$ cat src/rtl/ov5640_cfg_seq.sv
// ----------------------------------------------------------------------------
// ov5640_cfg_seq
// Walks an external register table and writes each {reg_addr, reg_val} entry
// to the OV5640 through an SCCB write master. A table entry whose address is
// 16'hFFFF is not written. Instead it inserts a wait of reg_val milliseconds.
// A NACKed write is retried up to MAX_RETRY times before the sequencer parks
// in an error state.
//
// Ports
//   sysclk      : single clock, rising edge
//   rst         : asynchronous, active-high reset
//   pwr_done    : sensor powered and out of reset (level)
//   cfg_start   : one-cycle pulse, restart the table from entry 0
//   rom_addr    : table index presented to the external table
//   rom_data    : table word {reg_addr[15:0], reg_val[7:0]}, one cycle latency
//   sccb_req    : write request, held until sccb_done
//   sccb_addr   : register address for the current write
//   sccb_wdata  : register value for the current write
//   sccb_done   : one-cycle pulse, write transaction finished
//   sccb_nack   : qualified by sccb_done, slave did not acknowledge
//   cfg_busy    : sequencing in progress
//   cfg_done    : every table entry written
//   cfg_err     : retries exhausted on some entry
// ----------------------------------------------------------------------------
module ov5640_cfg_seq #(
   parameter int REG_NUM   = 252,
   parameter int CLK_FREQ  = 50_000_000,
   parameter int MAX_RETRY = 3
) (
   input  logic        sysclk,
   input  logic        rst,
   input  logic        pwr_done,
   input  logic        cfg_start,
   output logic [9:0]  rom_addr,
   input  logic [23:0] rom_data,
   output logic        sccb_req,
   output logic [15:0] sccb_addr,
   output logic [7:0]  sccb_wdata,
   input  logic        sccb_done,
   input  logic        sccb_nack,
   output logic        cfg_busy,
   output logic        cfg_done,
   output logic        cfg_err
);

   localparam int MS_CYC = CLK_FREQ / 1000;
   // A sub-kHz clock would give a zero-length millisecond. Use at least one
   // cycle per millisecond in that case.
   localparam int MS_EFF = (MS_CYC < 1) ? 1 : MS_CYC;
   localparam int DLY_W  = $clog2(255 * MS_EFF + 1);
   localparam int RTY_W  = ($clog2(MAX_RETRY + 1) < 1) ? 1 : $clog2(MAX_RETRY + 1);

   localparam logic [9:0]       LAST_IDX = 10'(REG_NUM - 1);
   localparam logic [RTY_W-1:0] RTY_MAX  = RTY_W'(MAX_RETRY);

   localparam logic [3:0] S_IDLE     = 4'd0;
   localparam logic [3:0] S_FETCH    = 4'd1;
   localparam logic [3:0] S_LATCH    = 4'd2;
   localparam logic [3:0] S_WRITE    = 4'd3;
   localparam logic [3:0] S_WAIT_ACK = 4'd4;
   localparam logic [3:0] S_DELAY    = 4'd5;
   localparam logic [3:0] S_NEXT     = 4'd6;
   localparam logic [3:0] S_DONE     = 4'd7;
   localparam logic [3:0] S_ERR      = 4'd8;

   logic [3:0]       r_state;
   logic [9:0]       r_index;
   logic [RTY_W-1:0] r_retry;
   logic [DLY_W-1:0] r_dly_cnt;
   logic             r_sccb_req;
   logic [15:0]      r_sccb_addr;
   logic [7:0]       r_sccb_wdata;
   logic             r_restart_pend;

   logic [DLY_W-1:0] w_dly_prod;
   logic [DLY_W-1:0] w_dly_load;
   logic             w_bus_owned;

   assign w_dly_prod = DLY_W'(rom_data[7:0]) * DLY_W'(MS_EFF);
   // A zero-millisecond delay entry still costs exactly one cycle.
   assign w_dly_load = (rom_data[7:0] == 8'd0) ? DLY_W'(1) : w_dly_prod;

   // Once sccb_req is on the wire, the master owns the transaction. Restart
   // and power loss wait for sccb_done so that a half-finished write is never
   // abandoned.
   assign w_bus_owned = (r_state == S_WAIT_ACK) || ((r_state == S_WRITE) && r_sccb_req);

   always_ff @(posedge sysclk or posedge rst) begin
      if (rst) begin
         r_state        <= S_IDLE;
         r_index        <= '0;
         r_retry        <= '0;
         r_dly_cnt      <= '0;
         r_sccb_req     <= 1'b0;
         r_sccb_addr    <= '0;
         r_sccb_wdata   <= '0;
         r_restart_pend <= 1'b0;
      end else if (w_bus_owned) begin
         if (cfg_start && pwr_done) begin
            r_restart_pend <= 1'b1;
         end
         if (r_state == S_WRITE) begin
            r_state <= S_WAIT_ACK;
         end else if (sccb_done) begin
            r_sccb_req     <= 1'b0;
            r_restart_pend <= 1'b0;
            if (!pwr_done) begin
               r_state   <= S_IDLE;
               r_index   <= '0;
               r_retry   <= '0;
               r_dly_cnt <= '0;
            end else if (r_restart_pend || cfg_start) begin
               r_state   <= S_FETCH;
               r_index   <= '0;
               r_retry   <= '0;
               r_dly_cnt <= '0;
            end else if (!sccb_nack) begin
               r_retry <= '0;
               r_state <= S_NEXT;
            end else if (r_retry < RTY_MAX) begin
               r_retry <= r_retry + 1'b1;
               r_state <= S_WRITE;
            end else begin
               r_state <= S_ERR;
            end
         end
      end else if (!pwr_done) begin
         r_state        <= S_IDLE;
         r_index        <= '0;
         r_retry        <= '0;
         r_dly_cnt      <= '0;
         r_sccb_req     <= 1'b0;
         r_restart_pend <= 1'b0;
      end else if (cfg_start) begin
         r_state        <= S_FETCH;
         r_index        <= '0;
         r_retry        <= '0;
         r_dly_cnt      <= '0;
         r_sccb_req     <= 1'b0;
         r_restart_pend <= 1'b0;
      end else begin
         case (r_state)
            S_IDLE: begin
               r_index <= '0;
               r_retry <= '0;
               r_state <= S_FETCH;
            end
            S_FETCH: begin
               r_state <= S_LATCH;
            end
            S_LATCH: begin
               r_sccb_addr  <= rom_data[23:8];
               r_sccb_wdata <= rom_data[7:0];
               if (rom_data[23:8] == 16'hFFFF) begin
                  r_dly_cnt <= w_dly_load;
                  r_state   <= S_DELAY;
               end else begin
                  r_sccb_req <= 1'b1;
                  r_state    <= S_WRITE;
               end
            end
            S_WRITE: begin
               // WRITE is only reached with sccb_req low on a retry. That
               // cycle is the mandatory low gap, and the request rises next.
               r_sccb_req <= 1'b1;
            end
            S_DELAY: begin
               if (r_dly_cnt <= DLY_W'(1)) begin
                  r_dly_cnt <= '0;
                  r_state   <= S_NEXT;
               end else begin
                  r_dly_cnt <= r_dly_cnt - 1'b1;
               end
            end
            S_NEXT: begin
               if (r_index == LAST_IDX) begin
                  r_state <= S_DONE;
               end else begin
                  r_index <= r_index + 10'd1;
                  r_state <= S_FETCH;
               end
            end
            S_DONE, S_ERR: begin
               r_state <= r_state;
            end
            default: begin
               r_state <= S_IDLE;
            end
         endcase
      end
   end

   assign rom_addr   = r_index;
   assign sccb_req   = r_sccb_req;
   assign sccb_addr  = r_sccb_addr;
   assign sccb_wdata = r_sccb_wdata;
   assign cfg_busy   = (r_state == S_FETCH) || (r_state == S_LATCH) ||
                       (r_state == S_WRITE) || (r_state == S_WAIT_ACK) ||
                       (r_state == S_DELAY) || (r_state == S_NEXT);
   assign cfg_done   = (r_state == S_DONE);
   assign cfg_err    = (r_state == S_ERR);

endmodule
$ cat config.mk
export PLATFORM = ihp-sg13g2
export DESIGN_NAME = ov5640_cfg_seq
export DESIGN_NICKNAME = d
export VERILOG_FILES = /design/src/rtl/ov5640_cfg_seq.sv
export SDC_FILE = /design/constraint.sdc
export NUM_CORES = 1
export LEC_CHECK = 0
export ABC_AREA = 1
export ABC_CLOCK_PERIOD_IN_PS = 2300
export BUFFER_PORTS_ARGS = -buffer_cell sg13g2_buf_4
export CELL_PAD_IN_SITES_DETAIL_PLACEMENT = 1
export CELL_PAD_IN_SITES_GLOBAL_PLACEMENT = 2
export CORE_MARGIN = 22
export CORE_UTILIZATION = 37
export DETAILED_ROUTE_END_ITERATION = 8
export GPL_TIMING_DRIVEN = 0
export PLACE_DENSITY = 0.95
export SLEW_MARGIN = 10
export SYNTH_ARGS = -nofsm -noshare
export SYNTH_HDL_FRONTEND = slang
export SYNTH_SLANG_ARGS = --single-unit
$ cat constraint.sdc
create_clock -name sysclk -period 2.3 [get_ports sysclk]
set_clock_uncertainty 0.1 [all_clocks]
set_input_delay 0.46 -clock sysclk [delete_from_list [all_inputs] [get_ports sysclk]]
set_output_delay 0.46 -clock sysclk [all_outputs]
set_load 0.005 [all_outputs]
$ cat ihp-sg13g2_excerpts/config.mk
# Some lines of ihp-sg13g2/config.mk
# The design's config.mk overrides what is set with ?=.
export DONT_USE_CELLS += \
sg13g2_lgcp_1 \
sg13g2_sighold \
sg13g2_slgcp_1 \
sg13g2_dfrbp_2
export IO_PLACER_V ?= Metal2
export IO_PLACER_H ?= Metal3
export MIN_ROUTING_LAYER    ?= Metal2
export MAX_ROUTING_LAYER    ?= Metal5
$ cat ihp-sg13g2_excerpts/tech.lef
# Some lines of ihp-sg13g2/lef/sg13g2_tech.lef
LAYER Metal1
  TYPE ROUTING ;
  DIRECTION HORIZONTAL ;
  PITCH 0.42 ;
  WIDTH 0.16 ;
END Metal1
LAYER Metal2
  TYPE ROUTING ;
  DIRECTION VERTICAL ;
  PITCH 0.48 ;
  WIDTH 0.20 ;
END Metal2
LAYER Metal3
  TYPE ROUTING ;
  DIRECTION HORIZONTAL ;
  PITCH 0.42 ;
  WIDTH 0.20 ;
END Metal3
LAYER Metal4
  TYPE ROUTING ;
  DIRECTION VERTICAL ;
  PITCH 0.48 ;
  WIDTH 0.20 ;
END Metal4
LAYER Metal5
  TYPE ROUTING ;
  DIRECTION HORIZONTAL ;
  PITCH 0.42 ;
  WIDTH 0.20 ;
END Metal5
# Some lines of ihp-sg13g2/lef/sg13g2_stdcell.lef
SITE CoreSite
  CLASS CORE ;
  SIZE 0.48 BY 3.78 ;
END CoreSite
$ cat ihp-sg13g2_excerpts/setRC.tcl
# Some lines of ihp-sg13g2/setRC.tcl
# kohm/um and pF/um, for estimates until the routed wires are extracted.
set_layer_rc -layer Metal2 -resistance 2.53519E-03 -capacitance 1.69121E-04
set_layer_rc -layer Metal3 -resistance 1.54329E-03 -capacitance 1.82832E-04
set_layer_rc -layer Metal4 -resistance 6.31424E-04 -capacitance 1.66454E-04
set_layer_rc -layer Metal5 -resistance 6.84051E-04 -capacitance 8.57431E-05
set_wire_rc -signal -resistance 2.07259E-03 -capacitance 1.73072E-04
set_wire_rc -clock -resistance 2.48603E-03 -capacitance 1.44812E-04
$ cat ihp-sg13g2_excerpts/cells.lib
/* Excerpt of the cell library that the flow read, with its values unchanged. It holds, for a
   selection of cell families, the type with the most instances after synthesis (run 1). It also
   covers part of the worst setup path after layout (run 1). Some of that path's arcs have their
   delay table, with only the index points near the path's slews and loads. Of an arc's conditions,
   only those that set its delay on the path are kept. Further tables are examples, with their first
   few index points only. Other cells, attributes and tables are omitted. */
/* ihp-sg13g2/lib/sg13g2_stdcell_typ_1p20V_25C.lib */
library (sg13g2_stdcell_typ_1p20V_25C) {
  delay_model : table_lookup;
  capacitive_load_unit (1,pf);
  leakage_power_unit : "1pW";
  time_unit : "1ns";
  voltage_unit : "1V";
  nom_temperature : 25;
  nom_voltage : 1.2;
  operating_conditions (sg13g2_stdcell_typ_1p20V_25C) {
    process : 1;
    temperature : 25;
    voltage : 1.2;
  }
  power_lut_template (POWER_7x7ds1) {
    variable_1 : input_transition_time;
    variable_2 : total_output_net_capacitance;
  }
  lu_table_template (TIMING_DELAY_7x7ds1) {
    variable_1 : input_net_transition;
    variable_2 : total_output_net_capacitance;
  }
  cell (sg13g2_a21o_2) {
    area : 14.5152;
    pin (X) {
      direction : "output";
      function : "((A1*A2)+B1)";
      timing () {
        related_pin : "A2";
        timing_sense : positive_unate;
        timing_type : combinational;
        when : "!B1";
        cell_fall (TIMING_DELAY_7x7ds1) {
          index_1 ("0.0186, 0.0966, 0.174");
          index_2 ("0.001, 0.0468");
          values ( \
            "0.125686, 0.20309", \
            "0.157745, 0.235208", \
            "0.181923, 0.260682" \
          );
        }
      }
    }
    pin (A1) {
      direction : "input";
      capacitance : 0.00289873;
    }
    pin (A2) {
      direction : "input";
      capacitance : 0.00289238;
    }
    pin (B1) {
      direction : "input";
      capacitance : 0.00274853;
    }
  }
  cell (sg13g2_and2_1) {
    area : 9.072;
    pin (X) {
      direction : "output";
      function : "(A*B)";
      timing () {
        related_pin : "A";
        timing_sense : positive_unate;
        timing_type : combinational;
        cell_fall (TIMING_DELAY_7x7ds1) {
          index_1 ("0.0966, 0.174, 0.3294");
          index_2 ("0.001, 0.0234");
          values ( \
            "0.0899375, 0.147249", \
            "0.110853, 0.169767", \
            "0.140165, 0.202738" \
          );
        }
      }
    }
    pin (A) {
      direction : "input";
      capacitance : 0.00254256;
    }
    pin (B) {
      direction : "input";
      capacitance : 0.00253612;
    }
  }
  cell (sg13g2_buf_16) {
    area : 45.36;
    pin (X) {
      direction : "output";
      function : "A";
      timing () {
        related_pin : "A";
        timing_sense : positive_unate;
        timing_type : combinational;
        cell_fall (TIMING_DELAY_7x7ds1) {
          index_1 ("0.0186, 0.0966, 0.174");
          index_2 ("0.001, 0.3744, 0.624");
          values ( \
            "0.0631229, 0.12956, 0.165312", \
            "0.100157, 0.167888, 0.203552", \
            "0.124746, 0.194519, 0.230303" \
          );
        }
      }
    }
    pin (A) {
      direction : "input";
      capacitance : 0.0170499;
    }
  }
  cell (sg13g2_inv_1) {
    area : 5.4432;
    cell_leakage_power : 63.0032;
    pin (Y) {
      direction : "output";
      function : "!(A)";
    }
    pin (A) {
      direction : "input";
      capacitance : 0.00286745;
    }
  }
  cell (sg13g2_nand2_1) {
    area : 7.2576;
    cell_leakage_power : 81.2456;
    pin (Y) {
      direction : "output";
      function : "!(A*B)";
      internal_power () {
        related_pin : "B";
        rise_power (POWER_7x7ds1) {
          index_1 ("0.0186, 0.0966, 0.174");
          index_2 ("0.001, 0.0234");
          values ( \
            "0.00191815, 0.00206323", \
            "0.00176814, 0.00192937", \
            "0.00188254, 0.00186873" \
          );
        }
      }
    }
    pin (A) {
      direction : "input";
      capacitance : 0.00288593;
    }
    pin (B) {
      direction : "input";
      capacitance : 0.00297812;
    }
  }
  cell (sg13g2_nand3_1) {
    area : 9.072;
    pin (Y) {
      direction : "output";
      function : "!(A*B*C)";
      timing () {
        related_pin : "A";
        timing_sense : negative_unate;
        timing_type : combinational;
        cell_rise (TIMING_DELAY_7x7ds1) {
          index_1 ("0.0186, 0.0966, 0.174, 0.3294");
          index_2 ("0.001, 0.0234");
          values ( \
            "0.0256186, 0.0893872", \
            "0.0492942, 0.132368", \
            "0.0610425, 0.166523", \
            "0.0764684, 0.219743" \
          );
        }
      }
    }
    pin (A) {
      direction : "input";
      capacitance : 0.00287977;
    }
    pin (B) {
      direction : "input";
      capacitance : 0.00300949;
    }
    pin (C) {
      direction : "input";
      capacitance : 0.00297917;
    }
  }
  cell (sg13g2_nor2_1) {
    area : 7.2576;
    cell_leakage_power : 82.9235;
    pin (Y) {
      direction : "output";
      function : "!(A+B)";
    }
    pin (A) {
      direction : "input";
      capacitance : 0.00304068;
    }
    pin (B) {
      direction : "input";
      capacitance : 0.00291906;
    }
  }
  cell (sg13g2_nor3_2) {
    area : 16.3296;
    pin (Y) {
      direction : "output";
      function : "!(A+B+C)";
      timing () {
        related_pin : "B";
        timing_sense : negative_unate;
        timing_type : combinational;
        cell_rise (TIMING_DELAY_7x7ds1) {
          index_1 ("0.0186, 0.0966, 0.174");
          index_2 ("0.001, 0.0468, 0.078");
          values ( \
            "0.0646975, 0.269395, 0.406645", \
            "0.0892436, 0.298488, 0.43628", \
            "0.103805, 0.324675, 0.46273" \
          );
        }
      }
    }
    pin (A) {
      direction : "input";
      capacitance : 0.00575969;
    }
    pin (B) {
      direction : "input";
      capacitance : 0.0057518;
    }
    pin (C) {
      direction : "input";
      capacitance : 0.00557185;
    }
  }
  cell (sg13g2_o21ai_1) {
    area : 9.072;
    cell_leakage_power : 126.64;
    pin (Y) {
      direction : "output";
      function : "!((A1+A2)*B1)";
    }
    pin (A1) {
      direction : "input";
      capacitance : 0.00337155;
    }
    pin (A2) {
      direction : "input";
      capacitance : 0.0033406;
    }
    pin (B1) {
      direction : "input";
      capacitance : 0.00320963;
    }
  }
  cell (sg13g2_xnor2_1) {
    area : 14.5152;
    pin (Y) {
      direction : "output";
      function : "!(A^B)";
      timing () {
        related_pin : "B";
        timing_sense : non_unate;
        timing_type : combinational;
        cell_rise (TIMING_DELAY_7x7ds1) {
          index_1 ("0.0186, 0.0966, 0.174");
          index_2 ("0.001, 0.0234");
          values ( \
            "0.04714, 0.18021", \
            "0.0754391, 0.216223", \
            "0.0931871, 0.250497" \
          );
        }
      }
    }
    pin (A) {
      direction : "input";
      capacitance : 0.00562179;
    }
    pin (B) {
      direction : "input";
      capacitance : 0.00508831;
    }
  }
}
Word level (Yosys, flattened, before mapping)
Cells that the tools add are included.
{ "word_totals": {"output_inout_bits": 38, "input_bits": 30, "ff_bits": 66} }
{ "classes": {"bitwise": 2, "muxes": 56, "multipliers": 1, "addsub": 3, "n_lt_le_gt_ge": 2, "n_eq_ne": 25, "reduce_logical": 18} }
{ "op_table": {"columns": ["operator", "n"], "rows": [
  ["2-to-1 mux 24 bit", 10],
  ["2-to-1 mux 10 bit", 8],
  ["case mux 24 bit (2 select lines)", 1],
  ["2-to-1 mux 4 bit", 10],
  ["<= comparator 24 x 1 -> 1 bit, second input constant", 1],
  ["case mux 4 bit (6 select lines)", 1],
  ["subtractor 24 x 1 -> 24 bit, second input constant", 1],
  ["multiplier 8 x 12 -> 20 bit, second input constant", 1],
  ["2-to-1 mux 2 bit", 10],
  ["inequality test 5 bit, second input constant", 4],
  ["case mux 10 bit (2 select lines)", 1],
  ["== test 16 bit, second input constant", 1],
  ["== test 4 x 3 -> 1 bit, second input constant", 4],
  ["inequality test 5 x 1 -> 1 bit, second input constant", 3],
  ["2-to-1 mux 1 bit", 12],
  ["AND reduction 4 bit", 3],
  ["adder 10 x 1 -> 10 bit, second input constant", 1],
  ["== test 10 x 8 -> 1 bit, second input constant", 1],
  ["AND reduction 5 bit", 2],
  ["== test 4 x 2 -> 1 bit, second input constant", 2],
  ["zero test 8 bit", 1],
  ["logical OR 1 bit", 7],
  ["2-to-1 mux 3 bit", 2],
  ["inequality test 3 x 2 -> 1 bit, second input constant", 2],
  ["15 further kinds", 18]
]} }

Longest topological paths before layout
Gate-level depths: netlist (run 1).
{ "depth": {"ltp_word": 8, "ltp_mapped": 26, "depth_no_buf": 25} }

Least setup slack after synthesis (run 1)
OpenSTA, ideal clock, no wires.
{ "synth_path": {"kind": "input to register", "from": "input port rom_data[3]", "to": "register r_dly_cnt[17]", "stages": 18, "arrival_time_ns": 1.843, "path_slack_ns": 0.239, "setup_ns": 0.117, "path_cell_list": "buf_8 xor2_1 inv_1 o21ai_1 inv_1 xnor2_1 xnor2_1 inv_1 nor2_2 nand2b_2 nor3_2 nand2_1 a21o_2 nand3_1 nand2_1 o21ai_1 nand2_1 nand2_1"} }
{ "synth_between": {"elab_chain_len": 7, "elab_cells_between_ends": 8} }
{ "synth_rtl": {"columns": ["element", "line_no", "source"], "rows": [
  ["start: declaration", "35", "input logic [23:0] rom_data,"],
  ["multiplier 8 x 12 -> 20 bit or zero test 8 bit (tied branches)", "79, 81", null],
  ["2-to-1 mux 24 bit (*)", "81", "assign w_dly_load = (rom_data[7:0] == 8'd0) ? DLY_W'(1) : w_dly_prod;"],
  ["2-to-1 mux 24 bit (*)", "154", "if (rom_data[23:8] == 16'hFFFF) begin"],
  ["case mux 24 bit (2 select lines) (*)", "142", "case (r_state)"],
  ["2-to-1 mux 24 bit (*)", "134", "end else if (cfg_start) begin"],
  ["2-to-1 mux 24 bit (*)", "127", "end else if (!pwr_done) begin"],
  ["2-to-1 mux 24 bit (*)", "98", "end else if (w_bus_owned) begin"],
  ["end signal: assignment", "155", "r_dly_cnt <= w_dly_load;"],
  ["end signal: assignment", "172", "r_dly_cnt <= r_dly_cnt - 1'b1;"],
  ["end: declaration", "69", "logic [DLY_W-1:0] r_dly_cnt;"]
]} }
Every way passes the cells marked *; elsewhere a longest branch is shown, timed or not. The select of a mux whose other input is x is not followed.
A chain may end at the register's enable or synchronous reset.

Worst setup path in the final report (run 1)
{ "layout_path": {"from": "input port rom_data[2]", "to": "register r_dly_cnt[17]"} }
The elaborated chain is that of the path after synthesis.

Cells and area after synthesis (run 1), for the excerpt's cell types
{ "synth_cells_by_type": {"columns": ["lib_cell", "n", "area_um2"], "rows": [
  ["nand2_1", 143, 1037.8],
  ["inv_1", 117, 636.9],
  ["nor2_1", 92, 667.7],
  ["o21ai_1", 76, 689.5],
  ["nand3_1", 42, 381.0],
  ["xnor2_1", 34, 493.5],
  ["and2_1", 4, 36.3],
  ["buf_16", 1, 45.4],
  ["nor3_2", 1, 16.3],
  ["a21o_2", 1, 14.5],
  ["other types (28)", 279, 5620.7],
  ["total", 790, 9639.6]
]} }

Worst setup path after layout (run 1), arc by arc
Extracted parasitics: loads include the wires, and delays are computed at the effective capacitance, not at the whole load.
{ "layout_launch": {"kind": "input to register", "input_arrival_ns": 0.4600} }
{ "layout_arcs": {"columns": ["lib_cell", "arc", "edges", "wire_delay_in_ns", "input_slew_ns", "fanout", "load_cap_pF", "arc_delay_ns"], "rows": [
  ["buf_16", "A->X", "fall->fall", 0.0002, 0.0003, 2, 0.0226, 0.0582],
  ["buf_8", "A->X", "fall->fall", 0.0002, 0.0195, 8, 0.0784, 0.0902],
  ["nand2_2", "B->Y", "fall->rise", 0.0008, 0.0436, 5, 0.0348, 0.0851],
  ["nand3_1", "B->Y", "rise->fall", 0.0002, 0.0846, 4, 0.0212, 0.2040],
  ["nand3_1", "A->Y", "fall->rise", 0.0002, 0.1948, 2, 0.0083, 0.0992],
  ["nand3_1", "A->Y", "rise->fall", 0.0001, 0.0772, 4, 0.0180, 0.1727],
  ["and2_1", "A->X", "fall->fall", 0.0001, 0.1703, 2, 0.0118, 0.1381],
  ["xnor2_1", "B->Y", "fall->rise", 0.0001, 0.0489, 1, 0.0064, 0.0908],
  ["inv_2", "A->Y", "rise->fall", 0.0000, 0.0862, 2, 0.0126, 0.0520],
  ["nand2_2", "A->Y", "fall->rise", 0.0001, 0.0357, 4, 0.0174, 0.0500],
  ["inv_1", "A->Y", "rise->fall", 0.0004, 0.0534, 2, 0.0117, 0.0591],
  ["nor3_2", "B->Y", "fall->rise", 0.0001, 0.0476, 2, 0.0105, 0.1168],
  ["nand2_1", "B->Y", "rise->fall", 0.0000, 0.1051, 1, 0.0095, 0.1017],
  ["a21o_2", "A2->X", "fall->fall", 0.0002, 0.0759, 2, 0.0100, 0.1644],
  ["nand3_1", "A->Y", "fall->rise", 0.0001, 0.0404, 1, 0.0035, 0.0401],
  ["nand2_1", "A->Y", "rise->fall", 0.0000, 0.0432, 1, 0.0038, 0.0498],
  ["o21ai_1", "A2->Y", "fall->rise", 0.0000, 0.0536, 1, 0.0037, 0.0909],
  ["nand2_1", "A->Y", "rise->fall", 0.0000, 0.0762, 1, 0.0039, 0.0611],
  ["nand2_1", "A->Y", "fall->rise", 0.0000, 0.0440, 1, 0.0018, 0.0323]
]} }
{ "layout_capture": {"arrival_time_ns": 2.2191, "t_required_ns": 2.3783, "path_slack_ns": 0.1592} }

==> impl_metrics.json, run 1 <==
{
  "final_layout_size_suffix_gt1_share_pct": 20.2,
  "syn_area_um2": 9640,
  "worstPathCellList": "buf_16 > buf_8 > nand2_2 > nand3_1 > nand3_1 > nand3_1 > and2_1 > xnor2_1 > inv_2 > nand2_2 > inv_1 > nor3_2 > nand2_1 > a21o_2 > nand3_1 > nand2_1 > o21ai_1 > nand2_1 > nand2_1",
  "required_ps": 2380,
  "crit-reg2reg-launch": "r_state[2]",
  "hold_violations": 0,
  "syn_inst": 790,
  "area_growth_syn_to_layout_pct": 22.0,
  "fin_hold_ws_ps": 205,
  "worst-r2r-cell-count": 14,
  "drt_iter0_markers": 249,
  "final_area_um2": 11800,
  "crit_path_max_fanout": 8,
  "drc_errors": 0,
  "grt_first_pass_wirelength_um": 36900,
  "globalplace.congestion": 0.513,
  "fin_crit_sh_pct": 93.1,
  "leakagePower_nw": 840,
  "clkTransAtPathRegs_ps": 30,
  "worst_r2r_endpoint": "sccb_addr[2]",
  "initial_core_util_pct": 37.6,
  "synth.yosys.seq_area_share_pct": 33.5,
  "worst_setup_path_end_kind": "flop",
  "finalSetupViolations": 0,
  "cts.htree.levels": 4,
  "hold_path_end": "sccb_wdata[2]",
  "antenna_found_initial": 0,
  "fin_tns_setup_ps": 0,
  "final_hpwl_dp_um": 18200,
  "die-area_um2": 42200,
  "p_per_area_nw_per_um2": 374,
  "synth_fp_nets": 820,
  "setup.worst_path.class": "input port to flop",
  "first_global_vias": 5615,
  "post-synth-top-area-fraction_pct": 33.5,
  "antenna_left": 0,
  "postLayoutSetupSlackWorst_ps": 159,
  "gr-usage-all-layers_pct": 7.49,
  "timing.max_slew.rel_slack_pct": 86.8,
  "fraction_of_metal2_tracks_used_by_global_routing_pct": 19.2,
  "detailedRoute.firstPassIterationCount": 4,
  "critical-path-slowest-cell": "nand3_1",
  "critical_path.max_stage_delay_ps": 200,
  "grt_use_metal4_pct": 0,
  "post_synth_most_frequent_cells": "nand2_1, inv_1, nor2_1, o21ai_1, dfrbpq_1",
  "routed-via-count": 5359,
  "grt-busiest-layer": "Metal2",
  "post-route-min-period_ps": 2140,
  "fillers": 1912,
  "metal3_usage_pct": 11.6,
  "finalNetCount": 938,
  "yosysUniqueCellTypes": 38,
  "violated_checks": "max-fanout violations",
  "hold_start": "sccb_wdata[2]",
  "place_ws_ps": -393,
  "number_of_placement_rows": 42,
  "cts_buffer_depth": 2,
  "clk_latency_ps": 290,
  "post_drt_via_cell_ratio": 5.83,
  "cts_sinks": 66,
  "finalCoreUtilization_pct": 45.9,
  "overall_power_consumption_mw": 4.39,
  "syn-mean-instance-area_um2": 12.2,
  "synth_seq_cells": 66,
  "vdd_ir_drop_max_uv": 4430,
  "start_kind": "input port",
  "dpl_cell_area_um2": 10700,
  "synth.most_common_cell": "nand2_1",
  "ioPinCount": 68,
  "antenna_diode_count": 0,
  "drt-total-wl_um": 23300,
  "outcome": "complete, but fails checks",
  "die_h_um": 205,
  "synth.area.top_cells": "dfrbpq_1, nand2_1, o21ai_1, nor2_1, inv_1",
  "finalMaxSlewViolations": 0,
  "tap_cells": 0,
  "synth-warning-count": 1,
  "grt_max_degree": 17,
  "slew_worst_pin_ps": 330,
  "holdPathStages": 2,
  "clock_tree.root_cell": "buf_8",
  "cap_violations": 0,
  "post_layout_nonfiller_instances": 920,
  "avgRoutedWirePerCell_um": 25.3,
  "post_cts_hold_buffer_count": 0,
  "critical-path-top-delay-family": "simple AND/OR/NAND/NOR gates",
  "fmax_mhz": 467,
  "synth_largest_area_cell": "dfrbpq_1",
  "numPortBuffers": 61,
  "r2r_setup_slack_ps": 270,
  "die_x_um": 205,
  "worst_hold_path_type": "flop to flop",
  "postSynth.topFlopCell": "dfrbpq_1",
  "cts_tree": "done",
  "cts_buffers": 17,
  "fp.coreArea_um2": 25600,
  "cp_num_buf_inv": 4,
  "globalRoute.totalOverflow": 0,
  "crit_arrival_ps": 2220,
  "dp_cells": 875,
  "drv_fanout": 1
}
==> placed cells by master (no fill, tap or decap), types with 17 or more instances in the layout <==
cell type / count
buf_4: 65
xnor2_1: 34
o21ai_1: 76
a21oi_1: 44
buf_16: 17
inv_1: 129
nor2_2: 17
dfrbpq_1: 66
nand2_1: 136
nand3_1: 42
buf_1: 34
nand2_2: 38
nor2_1: 87
==> worst min-delay path, cell delays in order, from the launching register on <==
cell and delay (ps):
dfrbpq_1 170, nor2_1 60, a21oi_1 30
==> worst max-delay path by stage <==
stage          slack (ps)  cells past startpoint         from       endpoint
6_report              160                     19  rom_data[2]  r_dly_cnt[17]
5_1_grt               -30                     19  rom_data[0]  r_dly_cnt[19]
4_1_cts                30                     18  rom_data[2]  r_dly_cnt[17]
3_5_place_dp         -390                     18  rom_data[2]  r_dly_cnt[17]
3_3_place_gp         -170                      2          rst  r_dly_cnt[16]
2_1_floorplan         240                     18  rom_data[3]  r_dly_cnt[17]
==> where the power goes <==
part           total, mW  internal, mW  switching (mW)
Sequential          1.86          1.78          0.0765
Combinational       1.02         0.475           0.550
Clock               1.51          1.06           0.450
==> routing by layer <==
| layer | routed length, µm | up-vias | part of all wire [%] |
|---|---|---|---|
| Metal1 | - | 2824 | - |
| Metal4 | 541 | 4 | 2.3 |
| Metal5 | 44 | - | 0.19 |
| Metal2 | 12800 | 2442 | 55 |
| Metal3 | 9900 | 89 | 42 |
==> cells by family after synthesis <==
logic type / after synthesis / synth area share, %
AO/OA/AOI/OAI: 138 / 13.5
XOR/XNOR: 41 / 6.17
buffers and inverters: 148 / 10.7
flip-flops: 66 / 33.5
multiplexers: 13 / 2.45
AND/OR/NAND/NOR: 384 / 33.6
==> state kept, by name, indices dropped and copies added, names as in the netlist <==
register        count
rom_addr           10
r_dly_cnt          24
sccb_addr          16
r_retry             2
r_restart_pend      1
sccb_wdata          8
r_state             4
sccb_req            1
==> final cells by class <==
cell class	instances	area, µm²	area share (%)
multi-input combinational	576	5430	46.2
clock inverter	14	76.2	0.648
inverter	129	749	6.37
sequential	66	3230	27.5
buffer	19	298	2.53
clock buffer	17	749	6.37
timing repair buffer	99	1220	10.4
==> what timing repair did <==
item | 4_1_cts | 5_1_grt
setup buffers | 0 | 14
endpoints found under the setup margin | 11 | 37
resized for setup | 3 | 31
pin swaps | 0 | 19
hold endpoints to repair | 0 | 0
(Power assumes the default switching activity.)
==> inputs of run 2 (changes only) <==
- PLACE_DENSITY: 0.95 -> 0.9
==> impl_metrics.json, run 2 (synthesized netlist as in run 1, its figures left out) <==
{
  "finalMaxSlewViolations": 0,
  "finalCoreUtilization_pct": 45.7,
  "vdd_ir_drop_max_uv": 6810,
  "fin_crit_sh_pct": 92.9,
  "crit_path_max_fanout": 8,
  "hold_start": "r_dly_cnt[8]",
  "gr-usage-all-layers_pct": 7.24,
  "cts_tree": "done",
  "area_growth_syn_to_layout_pct": 21.3,
  "required_ps": 2370,
  "clk_latency_ps": 300,
  "leakagePower_nw": 850,
  "fp.coreArea_um2": 25600,
  "antenna_found_initial": 0,
  "ioPinCount": 68,
  "hold_violations": 0,
  "top_register": "r_dly_cnt",
  "routed-via-count": 5190,
  "drt-total-wl_um": 22600,
  "p_per_area_nw_per_um2": 373,
  "worst_hold_path_type": "flop to flop",
  "finalNetCount": 933,
  "drv_fanout": 1,
  "crit_arrival_ps": 2210,
  "place_ws_ps": -335,
  "overall_power_consumption_mw": 4.36,
  "grt_first_pass_wirelength_um": 35600,
  "first_global_vias": 5572,
  "worst_setup_path_end_kind": "flop",
  "post_drt_via_cell_ratio": 5.67,
  "post-route-min-period_ps": 2140,
  "drc_errors": 0,
  "clkTransAtPathRegs_ps": 30,
  "postLayoutSetupSlackWorst_ps": 162,
  "globalplace.congestion": 0.514,
  "final_hpwl_dp_um": 18500,
  "cts_buffer_depth": 2,
  "clock_tree.root_cell": "buf_8",
  "commonest_cells_after_routing_fill_and_taps_aside": "nand2_1, inv_1, nor2_1",
  "globalRoute.totalOverflow": 0,
  "finalSetupViolations": 0,
  "timing.max_slew.rel_slack_pct": 88.3,
  "final_common_cell": "nand2_1",
  "setup.worst_path.class": "input port to flop",
  "post_cts_hold_buffer_count": 0,
  "fmax_mhz": 468,
  "start_kind": "input port",
  "final_layout_size_suffix_gt1_share_pct": 19.2,
  "drt_iter0_markers": 202,
  "cts.htree.levels": 4,
  "crit-reg2reg-launch": "r_state[2]",
  "antenna_left": 0,
  "cts_sinks": 66,
  "cap_violations": 0,
  "numPortBuffers": 61,
  "violated_checks": "max-fanout violations",
  "slew_worst_pin_ps": 293,
  "initial_core_util_pct": 37.6,
  "timing.critical_path.from": "rom_data[5]",
  "outcome": "complete, but fails checks",
  "tap_cells": 0,
  "number_of_flip_flops_under_the_largest_register_name": 24,
  "grt_max_degree": 17,
  "die_x_um": 205,
  "die-area_um2": 42200,
  "number_of_placement_rows": 42,
  "antenna_diode_count": 0,
  "die_h_um": 205,
  "cts_buffers": 17,
  "avgRoutedWirePerCell_um": 24.7,
  "detailedRoute.firstPassIterationCount": 4
}
-- run 2: cell types whose count changed in the layout (fill, tap and decap cells not counted), moves of 2 or more --
cell | before | now
buf_1 | 34 | 30
buf_2 | 10 | 8
nand2_1 | 136 | 141
nand2_2 | 38 | 33
nor2_1 | 87 | 91
nor2_2 | 17 | 13
-- run 2: critical path, cell delays in order --
cell and delay (ps):
buf_4 70, buf_8 70, buf_8 80, nand2_1 90, inv_1 80, nand3_1 110
nand3_1 70, buf_4 100, nand3_1 130, nand3_1 70, nand3_1 140, buf_1 110
inv_2 30, nor2_1 50, a21o_1 140, nand2_2 50, nand2_1 50, nand2_1 40
a21oi_1 90, o21ai_1 100, nand2_1 60
-- run 2: path summary, 6_finish.rpt --
check / end / slack (ps) / depth (start not counted)
setup / recovery: r_dly_cnt[13] / 160 / 21
min in group asynchronous: r_dly_cnt[1] / 450 / 3
hold / removal: r_dly_cnt[8] / 200 / 2
hold reg to reg: r_dly_cnt[8] / 200 / 2
max in group asynchronous: sccb_addr[10] / 890 / 6
setup reg to reg: sccb_addr[0] / 270 / 14
-- run 2: power breakdown --
group / switching [mW] / internal (mW)
registers: 0.0727 / 1.78
clock network: 0.449 / 1.06
logic: 0.530 / 0.467
total: 1.05 / 3.31
-- run 2: area by class of cell --
cell class / count / area [µm²]
clock buffers: 17 / 749
plain buffers: 19 / 296
fillers: 1906 / 13900
multi-input cells: 576 / 5400
flip-flops and latches: 66 / 3230
inverters: 129 / 751
repair buffers: 94 / 1190
clock inverters: 14 / 76.2
-- run 2: stage by stage --
step | cell area (µm²) | cells | TNS, ps | hold WS [ps]
detailed placement | 10700 | 876 | -4020 | 192
global placement | 10500 | 851 | -12470 | 183
global route | 11700 | 915 | -89.8 | 213
CTS | 11500 | 908 | 0 | 201
finish | 11700 | 915 | 0 | 197
floorplan | 9640 | 790 | 0 | 168
-- run 2: per-layer routing --
layer   wire, µm  track usage, %
Metal5        11               0
Metal2     12100            17.4
Metal3     10200            12.1
Metal4       285               0
-- run 2: what timing repair did --
item                                    in CTS  in global routing
pin swaps                                    1                 12
setup buffers                                1                  7
resized for setup                            2                 19
endpoints found under the setup margin       4                 26
==> inputs of run 3 (changes only) <==
- GPL_TIMING_DRIVEN: 0 -> unset
==> impl_metrics.json, run 3 (synthesized netlist as in run 1, its figures left out) <==
{
  "outcome": "complete, but fails checks",
  "violated_checks": "max-fanout violations",
  "top_register": "r_dly_cnt",
  "fin_tns_setup_ps": 0,
  "gr-usage-all-layers_pct": 7.28,
  "antenna_found_initial": 0,
  "crit_path_max_fanout": 7,
  "hold_violations": 0,
  "grt_first_pass_wirelength_um": 36100,
  "holdPathStages": 2,
  "cap_violations": 0,
  "fillers": 1952,
  "leakagePower_nw": 828,
  "antenna_left": 0,
  "fp.coreArea_um2": 25600,
  "fmax_mhz": 477,
  "ioPinCount": 68,
  "crit_arrival_ps": 2170,
  "number_of_placement_rows": 42,
  "clock_tree.root_cell": "buf_8",
  "worst_hold_path_type": "flop to flop",
  "final_layout_size_suffix_gt1_share_pct": 16.7,
  "clkTransAtPathRegs_ps": 30,
  "antenna_diode_count": 0,
  "number_of_flip_flops_under_the_largest_register_name": 24,
  "drv_fanout": 1,
  "die_h_um": 205,
  "overall_power_consumption_mw": 4.41,
  "first_global_vias": 5590,
  "fin_crit_sh_pct": 91.2,
  "routed-via-count": 5248,
  "final_common_cell": "nand2_1",
  "numPortBuffers": 67,
  "grt_max_degree": 17,
  "avgRoutedWirePerCell_um": 23.4,
  "cts_sinks": 66,
  "p_per_area_nw_per_um2": 372,
  "cts_buffers": 17,
  "cts_buffer_depth": 2,
  "area_growth_syn_to_layout_pct": 22.9,
  "postLayoutSetupSlackWorst_ps": 202,
  "cts_repair_resize_count": 0,
  "place_ws_ps": -70.2,
  "drt-total-wl_um": 22300,
  "drt_iter0_markers": 266,
  "final_area_um2": 11800,
  "slew_worst_pin_ps": 383,
  "die-area_um2": 42200,
  "finalCoreUtilization_pct": 46.3,
  "worst-r2r-cell-count": 16,
  "post-route-min-period_ps": 2100,
  "required_ps": 2370,
  "setup.worst_path.class": "input port to flop",
  "drc_errors": 0,
  "vdd_ir_drop_max_uv": 16900,
  "globalRoute.totalOverflow": 0,
  "finalMaxSlewViolations": 0,
  "finalSetupViolations": 0,
  "die_x_um": 205,
  "final_hpwl_dp_um": 18300,
  "detailedRoute.firstPassIterationCount": 4,
  "commonest_cells_after_routing_fill_and_taps_aside": "nand2_1, inv_1, nor2_1",
  "post_drt_via_cell_ratio": 5.50,
  "globalplace.congestion": 0.519,
  "dpl_cell_area_um2": 11000,
  "start_kind": "input port",
  "tap_cells": 0,
  "cts.htree.levels": 4,
  "finalNetCount": 972,
  "worst_setup_path_end_kind": "flop",
  "clk_latency_ps": 300,
  "cts_tree": "done",
  "timing.max_slew.rel_slack_pct": 84.7,
  "initial_core_util_pct": 37.6
}
## run 3: final cells by class
class                      instances  area [µm²]  area share [%]
multi-input combinational        576        5370            45.4
sequential                        66        3230            27.3
timing repair buffer             152        1670            14.1
clock buffer                      17         749            6.33
inverter                         129         738            6.23
clock inverter                    14        76.2           0.643
## run 3: power by group
group	switching (mW)	internal, mW
Clock	0.458	1.06
Sequential	0.0738	1.78
Combinational	0.551	0.484
## run 3: critical path, stage by stage
cell	delay, ps
buf_4	90
inv_4	30
nand2_1	40
nand2_1	60
nand2_2	80
nand2_2	40
nand2_2	70
xnor2_1	160
nand2b_1	150
nand3_1	80
nand2_2	80
xnor2_1	140
nand3_1	60
nand2_1	80
nand2_1	60
nand2_2	70
nand2_2	50
nand2_1	50
nand2_1	40
nand3_1	130
nand2_1	70
nand2_1	50
nand2_1	40
## run 3: routing by layer
metal	global-route usage, %	up-vias	routed length (µm)
Metal1	-	2884	-
Metal2	18.4	2329	12300
Metal3	11.5	35	9830
Metal4	0	0	225
Metal5	0	-	0
## run 3: through the flow
| step | std cells | hold WS, ps |
|---|---|---|
| finish | 954 | 196 |
| global placement | 920 | 181 |
| global route | 954 | 193 |
| detailed placement | 920 | 196 |
| floorplan | 790 | 168 |
| CTS | 951 | 201 |
## run 3: repair_timing
item | 4_1_cts | 5_1_grt
setup endpoints to repair | 0 | 1
setup buffers | 0 | 3
hold buffers | 0 | 0
endpoints found under the hold margin | 0 | 0
## run 3: final timing paths
| path | end | from | slack, ps |
|---|---|---|---|
| min | r_dly_cnt[8] | r_dly_cnt[8] | 200 |
| max in group asynchronous | sccb_wdata[5] | rst | 1170 |
| max reg2reg | r_dly_cnt[19] | r_dly_cnt[7] | 300 |
| min in group asynchronous | rom_addr[2] | rst | 360 |
| min reg2reg | r_dly_cnt[8] | r_dly_cnt[8] | 200 |
| max | r_dly_cnt[21] | rom_data[7] | 200 |
